File: src/rtl/mcycle_pkg.sv
// Shared types and constants for the iterative multiply/divide unit.
package mcycle_pkg;

  typedef enum logic [1:0] {
    IDLE    = 2'd0,
    COMPUTE = 2'd1,
    DONE    = 2'd2
  } state_t;

  localparam logic OP_MUL = 1'b0;
  localparam logic OP_DIV = 1'b1;

endpackage

File: src/rtl/mcycle_signfix.sv
// Conditional two's-complement negation; yields magnitude when neg is the sign bit.
module mcycle_signfix #(
  parameter int unsigned W = 32
) (
  input  logic [W-1:0] value,
  input  logic         neg,
  output logic [W-1:0] result
);

  assign result = neg ? (~value + W'(1)) : value;

endmodule

File: src/rtl/mcycle_unit.sv
// Iterative multi-cycle multiply/divide unit: shift-add multiply, restoring divide,
// one shared 2*WIDTH shift register and one WIDTH+1 adder.
module mcycle_unit #(
  parameter int unsigned WIDTH = 32
) (
  input  logic             CLK,
  input  logic             Reset,
  input  logic             Start,
  input  logic             MCycleOp,
  input  logic             Signed,
  input  logic             Flush,
  input  logic [WIDTH-1:0] Operand1,
  input  logic [WIDTH-1:0] Operand2,
  output logic [WIDTH-1:0] Result1,
  output logic [WIDTH-1:0] Result2,
  output logic             Busy,
  output logic             Done,
  output logic             DivZero
);
  import mcycle_pkg::*;

  localparam int unsigned CW = (WIDTH > 1) ? $clog2(WIDTH) : 1;
  localparam int unsigned DW = 2 * WIDTH;

  state_t             state;
  logic [CW-1:0]      cnt;
  logic               op_q;
  logic               neg_q;
  logic               neg_r;
  logic               dz_q;
  logic [WIDTH-1:0]   opnd_q;
  logic [DW-1:0]      sr;

  logic               a_neg, b_neg;
  logic [WIDTH-1:0]   mag_a, mag_b;
  logic               accept, last;
  logic [WIDTH:0]     add_a, add_b, sum;
  logic               qbit;
  logic [DW-1:0]      sr_step;
  logic [DW-1:0]      prod;
  logic [WIDTH-1:0]   quot, rem;
  logic [WIDTH-1:0]   res1_n, res2_n;

  assign a_neg = Signed & Operand1[WIDTH-1];
  assign b_neg = Signed & Operand2[WIDTH-1];

  mcycle_signfix #(.W(WIDTH)) u_fix_a (.value(Operand1), .neg(a_neg), .result(mag_a));
  mcycle_signfix #(.W(WIDTH)) u_fix_b (.value(Operand2), .neg(b_neg), .result(mag_b));

  assign accept = Start & ~Flush & (state != COMPUTE);
  assign last   = (state == COMPUTE) && (cnt == CW'(WIDTH - 1));

  always_comb begin
    Busy = (Start & ~Flush & ((state == IDLE) || (state == DONE))) | (state == COMPUTE);
  end

  // Shared adder: accumulate multiplicand, or trial-subtract divisor from shifted remainder
  always_comb begin
    add_a   = '0;
    add_b   = '0;
    sum     = '0;
    qbit    = 1'b0;
    sr_step = sr;
    if (op_q == OP_MUL) begin
      add_a   = {1'b0, sr[DW-1:WIDTH]};
      add_b   = {1'b0, opnd_q};
      sum     = add_a + add_b;
      sr_step = sr[0] ? {sum, sr[WIDTH-1:1]} : {add_a, sr[WIDTH-1:1]};
    end else begin
      add_a   = sr[DW-1:WIDTH-1];
      add_b   = ~{1'b0, opnd_q};
      sum     = add_a + add_b + (WIDTH+1)'(1);
      qbit    = ~sum[WIDTH];
      sr_step = qbit ? {sum[WIDTH-1:0], sr[WIDTH-2:0], 1'b1}
                     : {add_a[WIDTH-1:0], sr[WIDTH-2:0], 1'b0};
    end
  end

  mcycle_signfix #(.W(DW))    u_fix_p (.value(sr_step), .neg(neg_q), .result(prod));
  mcycle_signfix #(.W(WIDTH)) u_fix_q (.value(sr_step[WIDTH-1:0]), .neg(neg_q), .result(quot));
  mcycle_signfix #(.W(WIDTH)) u_fix_r (.value(sr_step[DW-1:WIDTH]), .neg(neg_r), .result(rem));

  // Divide by zero: magnitude remainder re-signed by the dividend sign is Operand1 itself
  always_comb begin
    res1_n = prod[WIDTH-1:0];
    res2_n = prod[DW-1:WIDTH];
    if (op_q == OP_DIV) begin
      res1_n = dz_q ? {WIDTH{1'b1}} : quot;
      res2_n = rem;
    end
  end

  always_ff @(posedge CLK or posedge Reset) begin
    if (Reset) begin
      state   <= IDLE;
      cnt     <= '0;
      op_q    <= OP_MUL;
      neg_q   <= 1'b0;
      neg_r   <= 1'b0;
      dz_q    <= 1'b0;
      opnd_q  <= '0;
      sr      <= '0;
      Result1 <= '0;
      Result2 <= '0;
      Done    <= 1'b0;
      DivZero <= 1'b0;
    end else begin
      Done    <= 1'b0;
      DivZero <= 1'b0;
      case (state)
        IDLE, DONE: begin
          if (accept) begin
            state  <= COMPUTE;
            cnt    <= '0;
            op_q   <= MCycleOp;
            neg_q  <= a_neg ^ b_neg;
            neg_r  <= a_neg;
            dz_q   <= (Operand2 == '0);
            opnd_q <= (MCycleOp == OP_MUL) ? mag_a : mag_b;
            sr     <= {WIDTH'(0), ((MCycleOp == OP_MUL) ? mag_b : mag_a)};
          end else begin
            state <= IDLE;
          end
        end
        COMPUTE: begin
          if (Flush) begin
            state <= IDLE;
            cnt   <= '0;
          end else begin
            sr  <= sr_step;
            cnt <= cnt + CW'(1);
            if (last) begin
              state   <= DONE;
              cnt     <= '0;
              Done    <= 1'b1;
              DivZero <= (op_q == OP_DIV) & dz_q;
              Result1 <= res1_n;
              Result2 <= res2_n;
            end
          end
        end
        default: state <= IDLE;
      endcase
    end
  end

endmodule

File: config.mk
export PLATFORM = ihp-sg13g2
export DESIGN_NAME = mcycle_unit
export DESIGN_NICKNAME = d
export VERILOG_FILES = /design/src/rtl/mcycle_pkg.sv /design/src/rtl/mcycle_signfix.sv /design/src/rtl/mcycle_unit.sv
export SDC_FILE = /design/constraint.sdc
export NUM_CORES = 1
export LEC_CHECK = 0
export ABC_AREA = 1
export BUFFER_PORTS_ARGS = -buffer_cell sg13g2_buf_2
export CAP_MARGIN = 10
export CORE_AREA = 17 17 275 278
export CTS_CLUSTER_SIZE = 5
export DETAILED_ROUTE_END_ITERATION = 10
export DIE_AREA = 0 0 292 295
export PLACE_DENSITY = 0.54
export SLEW_MARGIN = 25
export SYNTH_ARGS = -nofsm -noshare
export SYNTH_HDL_FRONTEND = slang
export SYNTH_SLANG_ARGS = --single-unit
File: constraint.sdc
create_clock -name CLK -period 4.7 [get_ports CLK]
set_input_delay 0.47 -clock CLK [delete_from_list [all_inputs] [get_ports CLK]]
set_output_delay 0.47 -clock CLK [all_outputs]
set_load 0.02 [all_outputs]
File: ihp-sg13g2_excerpts/config.mk
# From ihp-sg13g2/config.mk (excerpt)
# The design's config.mk overrides what is set with ?=.
export DONT_USE_CELLS += \
sg13g2_lgcp_1 \
sg13g2_sighold \
sg13g2_slgcp_1 \
sg13g2_dfrbp_2
export IO_PLACER_V ?= Metal2
export IO_PLACER_H ?= Metal3
export MIN_ROUTING_LAYER    ?= Metal2
export MAX_ROUTING_LAYER    ?= Metal5
File: ihp-sg13g2_excerpts/tech.lef
# From ihp-sg13g2/lef/sg13g2_tech.lef (excerpt)
LAYER Metal2
  TYPE ROUTING ;
  DIRECTION VERTICAL ;
  PITCH 0.48 ;
  WIDTH 0.20 ;
END Metal2
LAYER Metal3
  TYPE ROUTING ;
  DIRECTION HORIZONTAL ;
  PITCH 0.42 ;
  WIDTH 0.20 ;
END Metal3
LAYER Metal4
  TYPE ROUTING ;
  DIRECTION VERTICAL ;
  PITCH 0.48 ;
  WIDTH 0.20 ;
END Metal4
LAYER Metal5
  TYPE ROUTING ;
  DIRECTION HORIZONTAL ;
  PITCH 0.42 ;
  WIDTH 0.20 ;
END Metal5
# From ihp-sg13g2/lef/sg13g2_stdcell.lef (excerpt)
SITE CoreSite
  CLASS CORE ;
  SIZE 0.48 BY 3.78 ;
END CoreSite
File: ihp-sg13g2_excerpts/setRC.tcl
# From ihp-sg13g2/setRC.tcl (excerpt)
# Resistance in kohm and capacitance in pF, per um of wire. Final timing uses extracted values instead.
set_layer_rc -layer Metal2 -resistance 2.53519E-03 -capacitance 1.69121E-04
set_layer_rc -layer Metal3 -resistance 1.54329E-03 -capacitance 1.82832E-04
set_layer_rc -layer Metal4 -resistance 6.31424E-04 -capacitance 1.66454E-04
set_layer_rc -layer Metal5 -resistance 6.84051E-04 -capacitance 8.57431E-05
set_wire_rc -signal -resistance 2.07259E-03 -capacitance 1.73072E-04
set_wire_rc -clock -resistance 2.48603E-03 -capacitance 1.44812E-04
File: ihp-sg13g2_excerpts/cells.lib
/* An excerpt, not the whole library; the values are those that the flow read. Cells: for some kinds
   of gate, the type with the most instances after synthesis of run 1. It also covers part of the
   worst setup path after synthesis of run 1. Delay tables are given for some arcs of that path, cut
   to the rows and columns near its slews and loads. Further tables are examples, with their first
   few index points only. Other cells, attributes and tables are omitted. */
/* ihp-sg13g2/lib/sg13g2_stdcell_typ_1p20V_25C.lib */
library (sg13g2_stdcell_typ_1p20V_25C) {
  delay_model : table_lookup;
  capacitive_load_unit (1,pf);
  leakage_power_unit : "1pW";
  time_unit : "1ns";
  voltage_unit : "1V";
  nom_temperature : 25;
  nom_voltage : 1.2;
  operating_conditions (sg13g2_stdcell_typ_1p20V_25C) {
    process : 1;
    temperature : 25;
    voltage : 1.2;
  }
  power_lut_template (POWER_7x7ds1) {
    variable_1 : input_transition_time;
    variable_2 : total_output_net_capacitance;
  }
  lu_table_template (TIMING_DELAY_7x7ds1) {
    variable_1 : input_net_transition;
    variable_2 : total_output_net_capacitance;
  }
  cell (sg13g2_a21oi_1) {
    area : 9.072;
    pin (Y) {
      direction : "output";
      function : "!((A1*A2)+B1)";
      timing () {
        related_pin : "A2";
        timing_sense : negative_unate;
        timing_type : combinational;
        cell_fall (TIMING_DELAY_7x7ds1) {
          index_1 ("0.0186, 0.0966");
          index_2 ("0.001, 0.0234");
          values ( \
            "0.0437264, 0.138243", \
            "0.0725252, 0.175583" \
          );
        }
      }
    }
    pin (A1) {
      direction : "input";
      capacitance : 0.00301392;
    }
    pin (A2) {
      direction : "input";
      capacitance : 0.00304949;
    }
    pin (B1) {
      direction : "input";
      capacitance : 0.00287829;
    }
  }
  cell (sg13g2_buf_2) {
    area : 9.072;
    pin (X) {
      direction : "output";
      function : "A";
      timing () {
        related_pin : "A";
        timing_sense : positive_unate;
        timing_type : combinational;
        cell_fall (TIMING_DELAY_7x7ds1) {
          index_1 ("0.0186, 0.0966, 0.174");
          index_2 ("0.001, 0.0468");
          values ( \
            "0.0610477, 0.122568", \
            "0.0973287, 0.160149", \
            "0.121182, 0.185907" \
          );
        }
      }
    }
    pin (A) {
      direction : "input";
      capacitance : 0.00261926;
    }
  }
  cell (sg13g2_inv_1) {
    area : 5.4432;
    cell_leakage_power : 63.0032;
    pin (Y) {
      direction : "output";
      function : "!(A)";
      timing () {
        related_pin : "A";
        timing_sense : negative_unate;
        timing_type : combinational;
        cell_fall (TIMING_DELAY_7x7ds1) {
          index_1 ("0.0186, 0.0966, 0.174");
          index_2 ("0.001, 0.0234, 0.039");
          values ( \
            "0.0198838, 0.0721482, 0.106608", \
            "0.0396842, 0.11785, 0.155482", \
            "0.0504068, 0.151895, 0.196172" \
          );
        }
      }
      internal_power () {
        related_pin : "A";
        rise_power (POWER_7x7ds1) {
          index_1 ("0.0186, 0.0966");
          index_2 ("0.001, 0.0234, 0.039");
          values ( \
            "0.00151837, 0.00195253, 0.00194656", \
            "0.00151792, 0.00171085, 0.00178751" \
          );
        }
      }
    }
    pin (A) {
      direction : "input";
      capacitance : 0.00286745;
    }
  }
  cell (sg13g2_nand2_1) {
    area : 7.2576;
    cell_leakage_power : 81.2456;
    pin (Y) {
      direction : "output";
      function : "!(A*B)";
      timing () {
        related_pin : "A";
        timing_sense : negative_unate;
        timing_type : combinational;
        cell_fall (TIMING_DELAY_7x7ds1) {
          index_1 ("0.0186, 0.0966, 0.174, 0.3294");
          index_2 ("0.001, 0.0234");
          values ( \
            "0.0301493, 0.124142", \
            "0.0529312, 0.165599", \
            "0.0657727, 0.201198", \
            "0.083334, 0.257155" \
          );
        }
      }
      internal_power () {
        related_pin : "B";
        rise_power (POWER_7x7ds1) {
          index_1 ("0.0186, 0.0966");
          index_2 ("0.001, 0.0234, 0.039");
          values ( \
            "0.00191815, 0.00206323, 0.00203896", \
            "0.00176814, 0.00192937, 0.00193448" \
          );
        }
      }
    }
    pin (A) {
      direction : "input";
      capacitance : 0.00288593;
    }
    pin (B) {
      direction : "input";
      capacitance : 0.00297812;
    }
  }
  cell (sg13g2_nor2_1) {
    area : 7.2576;
    cell_leakage_power : 82.9235;
    pin (Y) {
      direction : "output";
      function : "!(A+B)";
    }
    pin (A) {
      direction : "input";
      capacitance : 0.00304068;
    }
    pin (B) {
      direction : "input";
      capacitance : 0.00291906;
    }
  }
  cell (sg13g2_nor3_1) {
    area : 9.072;
    pin (Y) {
      direction : "output";
      function : "!(A+B+C)";
      timing () {
        related_pin : "C";
        timing_sense : negative_unate;
        timing_type : combinational;
        cell_rise (TIMING_DELAY_7x7ds1) {
          index_1 ("0.0186, 0.0966");
          index_2 ("0.001, 0.0234, 0.039");
          values ( \
            "0.05497, 0.255903, 0.392517", \
            "0.079928, 0.28532, 0.42247" \
          );
        }
      }
    }
    pin (A) {
      direction : "input";
      capacitance : 0.00301098;
    }
    pin (B) {
      direction : "input";
      capacitance : 0.00302226;
    }
    pin (C) {
      direction : "input";
      capacitance : 0.00289876;
    }
  }
}
[The excerpt's cells in the synthesized netlist of run 1]
Instances and area
  nand2_1: number 428, area 3106.3 sq um
  inv_1: number 323, area 1758.2 sq um
  nor2_1: number 229, area 1662.0 sq um
  a21oi_1: number 185, area 1678.3 sq um
  nor3_1: number 16, area 145.2 sq um
  buf_2: number 13, area 117.9 sq um
  other types (30): number 1069, area 17757.8 sq um
  all cells: number 2263, area 26225.6 sq um

[Cell delays on the worst setup path before layout of run 1]
Ideal clock, no wire load.
Launch
  kind: input to register
  input arrival: 0.4700 ns
Arcs
  inv_1: arc A to Y, transitions fall to rise, slew at the input 0.0000 ns, output load 0.0088 pF, cell delay 0.0363 ns
  nand3_1: arc C to Y, transitions rise to fall, slew at the input 0.0398 ns, output load 0.0051 pF, cell delay 0.0891 ns
  or2_1: arc B to X, transitions fall to fall, slew at the input 0.0714 ns, output load 0.0026 pF, cell delay 0.1122 ns
  buf_2: arc A to X, transitions fall to fall, slew at the input 0.0277 ns, output load 0.0088 pF, cell delay 0.0758 ns
  nor3_1: arc C to Y, transitions fall to rise, slew at the input 0.0274 ns, output load 0.0059 pF, cell delay 0.1020 ns
  nand2_1: arc A to Y, transitions rise to fall, slew at the input 0.1137 ns, output load 0.0051 pF, cell delay 0.0772 ns
  or2_1: arc B to X, transitions fall to fall, slew at the input 0.0577 ns, output load 0.0051 pF, cell delay 0.1139 ns
  or2_2: arc B to X, transitions fall to fall, slew at the input 0.0346 ns, output load 0.0083 pF, cell delay 0.1338 ns
  nor2_2: arc B to Y, transitions fall to rise, slew at the input 0.0411 ns, output load 0.0059 pF, cell delay 0.0528 ns
  inv_1: arc A to Y, transitions rise to fall, slew at the input 0.0463 ns, output load 0.0060 pF, cell delay 0.0406 ns
  nor3_1: arc C to Y, transitions fall to rise, slew at the input 0.0299 ns, output load 0.0061 pF, cell delay 0.1048 ns
  nand2b_1: arc B to Y, transitions rise to fall, slew at the input 0.1166 ns, output load 0.0057 pF, cell delay 0.0881 ns
  (+17 left out)
  inv_1: arc A to Y, transitions rise to fall, slew at the input 0.0726 ns, output load 0.0028 pF, cell delay 0.0394 ns
  nor2_1: arc B to Y, transitions fall to rise, slew at the input 0.0258 ns, output load 0.0059 pF, cell delay 0.0669 ns
  inv_1: arc A to Y, transitions rise to fall, slew at the input 0.0680 ns, output load 0.0028 pF, cell delay 0.0381 ns
  nor2_1: arc B to Y, transitions fall to rise, slew at the input 0.0250 ns, output load 0.0059 pF, cell delay 0.0666 ns
  nand2_1: arc A to Y, transitions rise to fall, slew at the input 0.0680 ns, output load 0.0051 pF, cell delay 0.0639 ns
  or2_1: arc B to X, transitions fall to fall, slew at the input 0.0498 ns, output load 0.0026 pF, cell delay 0.1034 ns
  buf_2: arc A to X, transitions fall to fall, slew at the input 0.0273 ns, output load 0.0085 pF, cell delay 0.0752 ns
  nor3_1: arc C to Y, transitions fall to rise, slew at the input 0.0269 ns, output load 0.0059 pF, cell delay 0.1019 ns
  nand2_1: arc A to Y, transitions rise to fall, slew at the input 0.1136 ns, output load 0.0059 pF, cell delay 0.0813 ns
  a21oi_1: arc A1 to Y, transitions fall to rise, slew at the input 0.0616 ns, output load 0.0062 pF, cell delay 0.0924 ns
  a21oi_1: arc A2 to Y, transitions rise to fall, slew at the input 0.0780 ns, output load 0.0032 pF, cell delay 0.0754 ns
  o21ai_1: arc A2 to Y, transitions fall to rise, slew at the input 0.0453 ns, output load 0.0014 pF, cell delay 0.0715 ns
At the end point
  data arrival time: 3.3838 ns
  data required time: 4.5728 ns
  setup slack: 1.1890 ns

==> results of run 1 <==
[repair_timing]
item / 4_1_cts / 5_1_grt
setup endpoints to repair: 0 / 13
resized for setup: 0 / 5
setup buffers: 0 / 5
[registers in the layout (all words and copies together) (netlist names)]
| name | flops |
|---|---|
| op_q | 1 |
| neg_r | 1 |
| Done | 1 |
| dz_q | 1 |
| sr | 64 |
| state | 2 |
| neg_q | 1 |
| DivZero | 1 |
| Result2 | 32 |
| Result1 | 32 |
| cnt | 5 |
| opnd_q | 32 |
[power by group through the flow]
stage | clock network (mW) | logic [mW] | registers [mW]
after detailed placement | 0 | 3.37 | 2.58
after global routing | 1.62 | 3.84 | 2.60
after global placement | 0 | 3.36 | 2.58
final | 1.53 | 3.44 | 2.57
after CTS | 1.55 | 3.39 | 2.57
after floorplan | 0 | 2.63 | 2.42
[metrics by stage]
stage | worst slack [ps] | utilization [%] | area, um^2 | cells
2_1_floorplan | 1080 | - | 26200 | 2263
3_3_place_gp | 432 | 41.2 | 27200 | 2398
3_5_place_dp | 403 | 41.2 | 27200 | 2398
4_1_cts | 392 | 43.6 | 28800 | 2460
5_1_grt | 6.39 | 43.7 | 28900 | 2465
6_report | 409 | 43.7 | 28900 | 2465
[placed cells by master (no fill, tap or decap), drive strengths merged, types with 30 or more instances in the layout]
cell / count
inv: 346
buf: 345
nor2: 240
xor2: 48
dfrbpq: 173
xnor2: 82
nand2: 464
a21o: 30
nand2b: 60
a21oi: 191
o21ai: 174
nor2b: 32
a22oi: 88
nand3: 138
[logic make-up (layout without fill, tap and decap cells)]
| kind of cell | count (synthesis) | after routing | synth area share, % |
|---|---|---|---|
| xor+xnor | 130 | 130 | 7.20 |
| compound gates | 483 | 483 | 17.8 |
| simple gates | 988 | 988 | 30.4 |
| buf+inv | 489 | 691 | 12.3 |
| flops | 173 | 173 | 32.3 |
[worst max path at each step]
stage	startpoint	end	slack [ps]	cells past startpoint
2_1_floorplan	Reset	DivZero	1080	1
3_3_place_gp	Operand1[0]	sr[31]	430	43
3_5_place_dp	Operand2[0]	sr[31]	400	40
4_1_cts	sr[33]	Result2[28]	390	46
5_1_grt	sr[33]	Result2[26]	6	47
6_report	sr[33]	Result2[18]	410	43
[critical path: cells and delay by family (launching register included)]
| family | cells | cell delay (ps) |
|---|---|---|
| AO/OA/AOI/OAI | 6 | 890 |
| buffers and inverters | 5 | 370 |
| flip-flops | 1 | 250 |
| AND/OR/NAND/NOR | 32 | 2620 |
[metal layers]
| metal | up-vias | GRT usage (%) | part of all wire, % |
|---|---|---|---|
| Metal5 | - | 0 | 0.073 |
| Metal2 | 7017 | 27.7 | 52 |
| Metal4 | 6 | 0.456 | 4.7 |
| Metal1 | 7688 | - | - |
| Metal3 | 436 | 16.8 | 43 |
[layout make-up]
type,instances,area (um^2)
Inverter,333,1850
Clock inverter,13,70.8
Fill cell,4316,37300
Timing Repair Buffer,296,2410
Clock buffer,49,1500
Multi-Input combinational cell,1601,14600
Sequential cell,173,8480
==> reports/metrics.yaml, run 1 <==
status: "complete, but fails checks"
violations: "max-fanout violations"
setup_tns_ps: 0
netlist_top_cells_area: "dfrbpq_1 (32%), nand2_1 (12%), inv_1 (6.7%)"
drt_iter0_drc: 973
clk_latency_ps: 390
finClkSkew_ps: 11.7
cp_data_required_time_ps: 4950
finalPower_mw: 7.54
ir_worst_vdd_mv: 13.8
max_freq_mhz: 233
seq_area_frac_synth_pct: 32.3
netlist.area_leader.share_pct: 32.3
layout-drive-gt1-share_pct: 10.8
p_comb_share_pct: 45.6
dp_hpwl_um: 59700
critPathLaunchType: "flop"
route.metal4.wl_um: 3330
max_stage_delay_ps: 260
grt_pass1_vias: 14900
hold_path.class: "reg -> reg"
synthFlopType: "dfrbpq_1"
metal2_length_um: 37500
drt_first_pass_iters: 5
cts_buffer_depth: 3
finalHoldViolCount: 0
p_per_area_nw_per_um2: 261
postCtsHoldBufs: 0
slowest_stage: "a21oi_1"
syn_nets: 2333
synth.avg_cell_area_um2: 11.6
rr_worst_depth: 43
crit_top_cell: "nand2_2"
setup_viol: 0
core_area_um2: 66100
drt_wl_total_um: 71600
timing_worst_setup_path_type: "reg -> reg"
cap_violations: 0
nets: 2524
drv_fanout: 1
whs_path_depth: 2
ys_top_cells_by_count: "nand2_1 (428), inv_1 (323), nor2_1 (229), a21oi_1 (185), o21ai_1 (174)"
worst_pin_slew_ps: 405
grt.overflow.total: 0
drcViolationCount: 0
initial_core_util_pct: 39.7
wl_metal3_um: 30700
wl_per_cell_um: 29.0
die_w_um: 292
hold_start: "Result1[16]"
num_rows: 68
p_sw_mw: 3.04
netlist-cell-type-count: 36
power.leakage_nw: 2430
worst_r2r_endpoint: "Result2[18]"
viasPerCell: 6.14
pin_count: 137
antenna_found_initial: 0
htree_levels: 5
finalCriticalPeriod_ps: 4290
root_buffer: "buf_8"
grt_usage_pct: 10.9
die-area_um2: 86100
synth.most_common_cell: "nand2_1"
slew_viol_final: 0
yosysWarnings: 1
finalCritPeriodShare_pct: 91.3
grt_pass1_wl_um: 108000
portBuffers: 136
worst-path-max-fanout: 8
hold_slack_ps: 289
regToRegSetupSlack_ps: 410
grt_max_degree: 17
r2r_start: "sr[33]"
min_delay_worst_endpoint: "Result1[16]"
die_h_um: 295
syn_to_final_growth_pct: 10.1
cts_made_buffers: 49
synthCells: 2263
cts_sinks: 173
slew_headroom_pct: 83.9
internal_power_mw: 4.49
vias: 15100
synth_seq_cells: 173
diodes: 0
netlist_area_um2: 26200
cts_tree: "built"
cp.arrival_ps: 4540
gp_congestion: 0.534
switching_share_pct: 40.4
ant_nets: 0
power.share.sequential_pct: 34.1
rsz0062_at_grt: "false"
yosysTopAreaCell: "dfrbpq_1"
path_clk_slew_ps: 30
cp-end-kind: "flop"
taps: 0
clkPwrFrac_pct: 20.4
Note: power is estimated with default switching activity, not from simulation.
==> inputs of run 2 (changes only) <==
Settings changed: PLACE_DENSITY 0.54 to unset.
==> run 2 against run 1 <==
  * The flow still finishes with violations (max-fanout violations)
  * Largest cell class unchanged
  * Worst hold slack gained 9.7 ps
  * Combinational power is essentially flat
  * Worst setup slack gained 57 ps
  * Highest routed layer unchanged
  * First-iteration DRC count grew 12%
  * Clock skew shrank 0.77 ps
==> reports/metrics.yaml, run 2 (same netlist as run 1, synthesis figures left out) <==
min_delay_worst_endpoint: "Result2[26]"
drt_iter0_drc: 1087
hold_slack_ps: 298
regToRegSetupSlack_ps: 470
drv_fanout: 1
metal2_length_um: 33700
grt_usage_pct: 10.5
vias: 15500
grt.overflow.total: 0
cp.arrival_ps: 4490
regArea_um2: 8480
viasPerCell: 6.28
nets: 2528
dp_slack_ps: 386
taps: 0
htree_levels: 5
core_area_um2: 66100
antenna_found_initial: 0
cts_made_buffers: 49
wl_per_cell_um: 28.0
drcViolationCount: 0
finClkSkew_ps: 10.9
setup_viol: 0
root_buffer: "buf_8"
gp_congestion: 0.561
slew_viol_final: 0
power.leakage_nw: 2440
cts_buffer_depth: 3
rr_worst_depth: 49
crit_top_cell: "nand2_2"
layout_common_cells: "nand2_1 (428), inv_1 (336), nor2_1 (228)"
cts_sinks: 173
finalCritPeriodShare_pct: 90.1
path_clk_slew_ps: 30
postPlaceCellArea_um2: 27300
drt_wl_total_um: 69200
slew_headroom_pct: 85.6
max_freq_mhz: 236
fillCellCount: 4256
worst-path-max-fanout: 8
num_rows: 68
grt_pass1_vias: 14900
route.metal4.wl_um: 4590
final_util_pct: 43.7
finalPower_mw: 7.54
cp-end-kind: "flop"
critPathLaunchType: "flop"
die_w_um: 292
die-area_um2: 86100
grt_max_degree: 17
setup_tns_ps: 0
grt_pass1_wl_um: 105000
dp_cells: 2401
max_stage_delay_ps: 270
pin_count: 137
cap_violations: 0
finalHoldViolCount: 0
cts_tree: "built"
slowest_stage: "dfrbpq_1"
final_common_cell: "nand2_1"
die_h_um: 295
worst_pin_slew_ps: 362
drt_first_pass_iters: 5
final_cells: 2469
rsz0062_at_grt: "false"
cp_data_required_time_ps: 4950
ant_nets: 0
clk_latency_ps: 380
violations: "max-fanout violations"
initial_core_util_pct: 39.7
status: "complete, but fails checks"
worst_r2r_endpoint: "Result2[29]"
dp_hpwl_um: 57300
fin_ws_ps: 466
layout-drive-gt1-share_pct: 10.6
multiInputGateArea_um2: 14500
r2r_start: "sr[33]"
timing_worst_setup_path_type: "reg -> reg"
post-route-cell-area_um2: 28900
portBuffers: 136
regMostFlops: "sr"
hold_start: "Result2[26]"
wl_metal3_um: 30800
syn_to_final_growth_pct: 10.2
p_per_area_nw_per_um2: 261
finalCriticalPeriod_ps: 4230
whs_path_depth: 2
largest_reg_flops: 64
ir_worst_vdd_mv: 9.94
diodes: 0
hold_path.class: "reg -> reg"
## run 2: changes by cell type in the layout (fill, tap and decap cells not counted)
cell,previous run,this run
buf_4,1,0
inv_1,335,336
inv_2,7,6
buf_8,33,34
nor2_2,14,12
buf_1,157,160
buf_2,138,139
a21oi_1,184,185
a21oi_2,7,6
nor2_1,226,228
## run 2: cell type report
| type | instances | share of cell area [%] |
|---|---|---|
| clock inverter | 13 | 0.245 |
| sequential | 173 | 29.3 |
| multi-input combinational | 1601 | 50.3 |
| clock buffer | 49 | 5.21 |
| inverter | 333 | 6.41 |
| timing repair buffer | 300 | 8.47 |
## run 2: power by group
| group | internal, mW | switching [mW] |
|---|---|---|
| Combinational | 1.16 | 2.27 |
| Clock | 1.02 | 0.525 |
| Sequential | 2.32 | 0.240 |
## run 2: per-layer routing
metal | vias to the layer above | share of wire (%) | GRT usage, %
Metal3 | 653 | 45 | 16.6
Metal1 | 7698 | - | -
Metal2 | 7134 | 49 | 25.8
Metal5 | - | 0.072 | 0
Metal4 | 10 | 6.6 | 0.416
## run 2: repair_timing
| action | in CTS | in global routing |
|---|---|---|
| hold buffers | 0 | 0 |
| endpoints found under the setup margin | 0 | 8 |
| setup buffers | 0 | 6 |
| gates resized for setup | 0 | 1 |
## run 2: worst max-delay path: cells and delay by family, from the launching register on
kind                   cells  cell delay (ps)
AOI/OAI and AO/OA          4              430
DFF                        1              270
and+or+nand+nor           38             2830
buffers and inverters      7              590
## run 2: how the worst max path moves through the flow
stage / end / slack (ps) / cells after the start / start
after global routing: Result2[29] / 8 / 40 / opnd_q[0]
after floorplan: DivZero / 1080 / 1 / Reset
final: Result2[29] / 470 / 49 / sr[33]
after CTS: Result2[29] / 380 / 48 / sr[33]
after detailed placement: sr[31] / 390 / 43 / Operand1[0]
after global placement: sr[31] / 420 / 43 / Operand1[0]
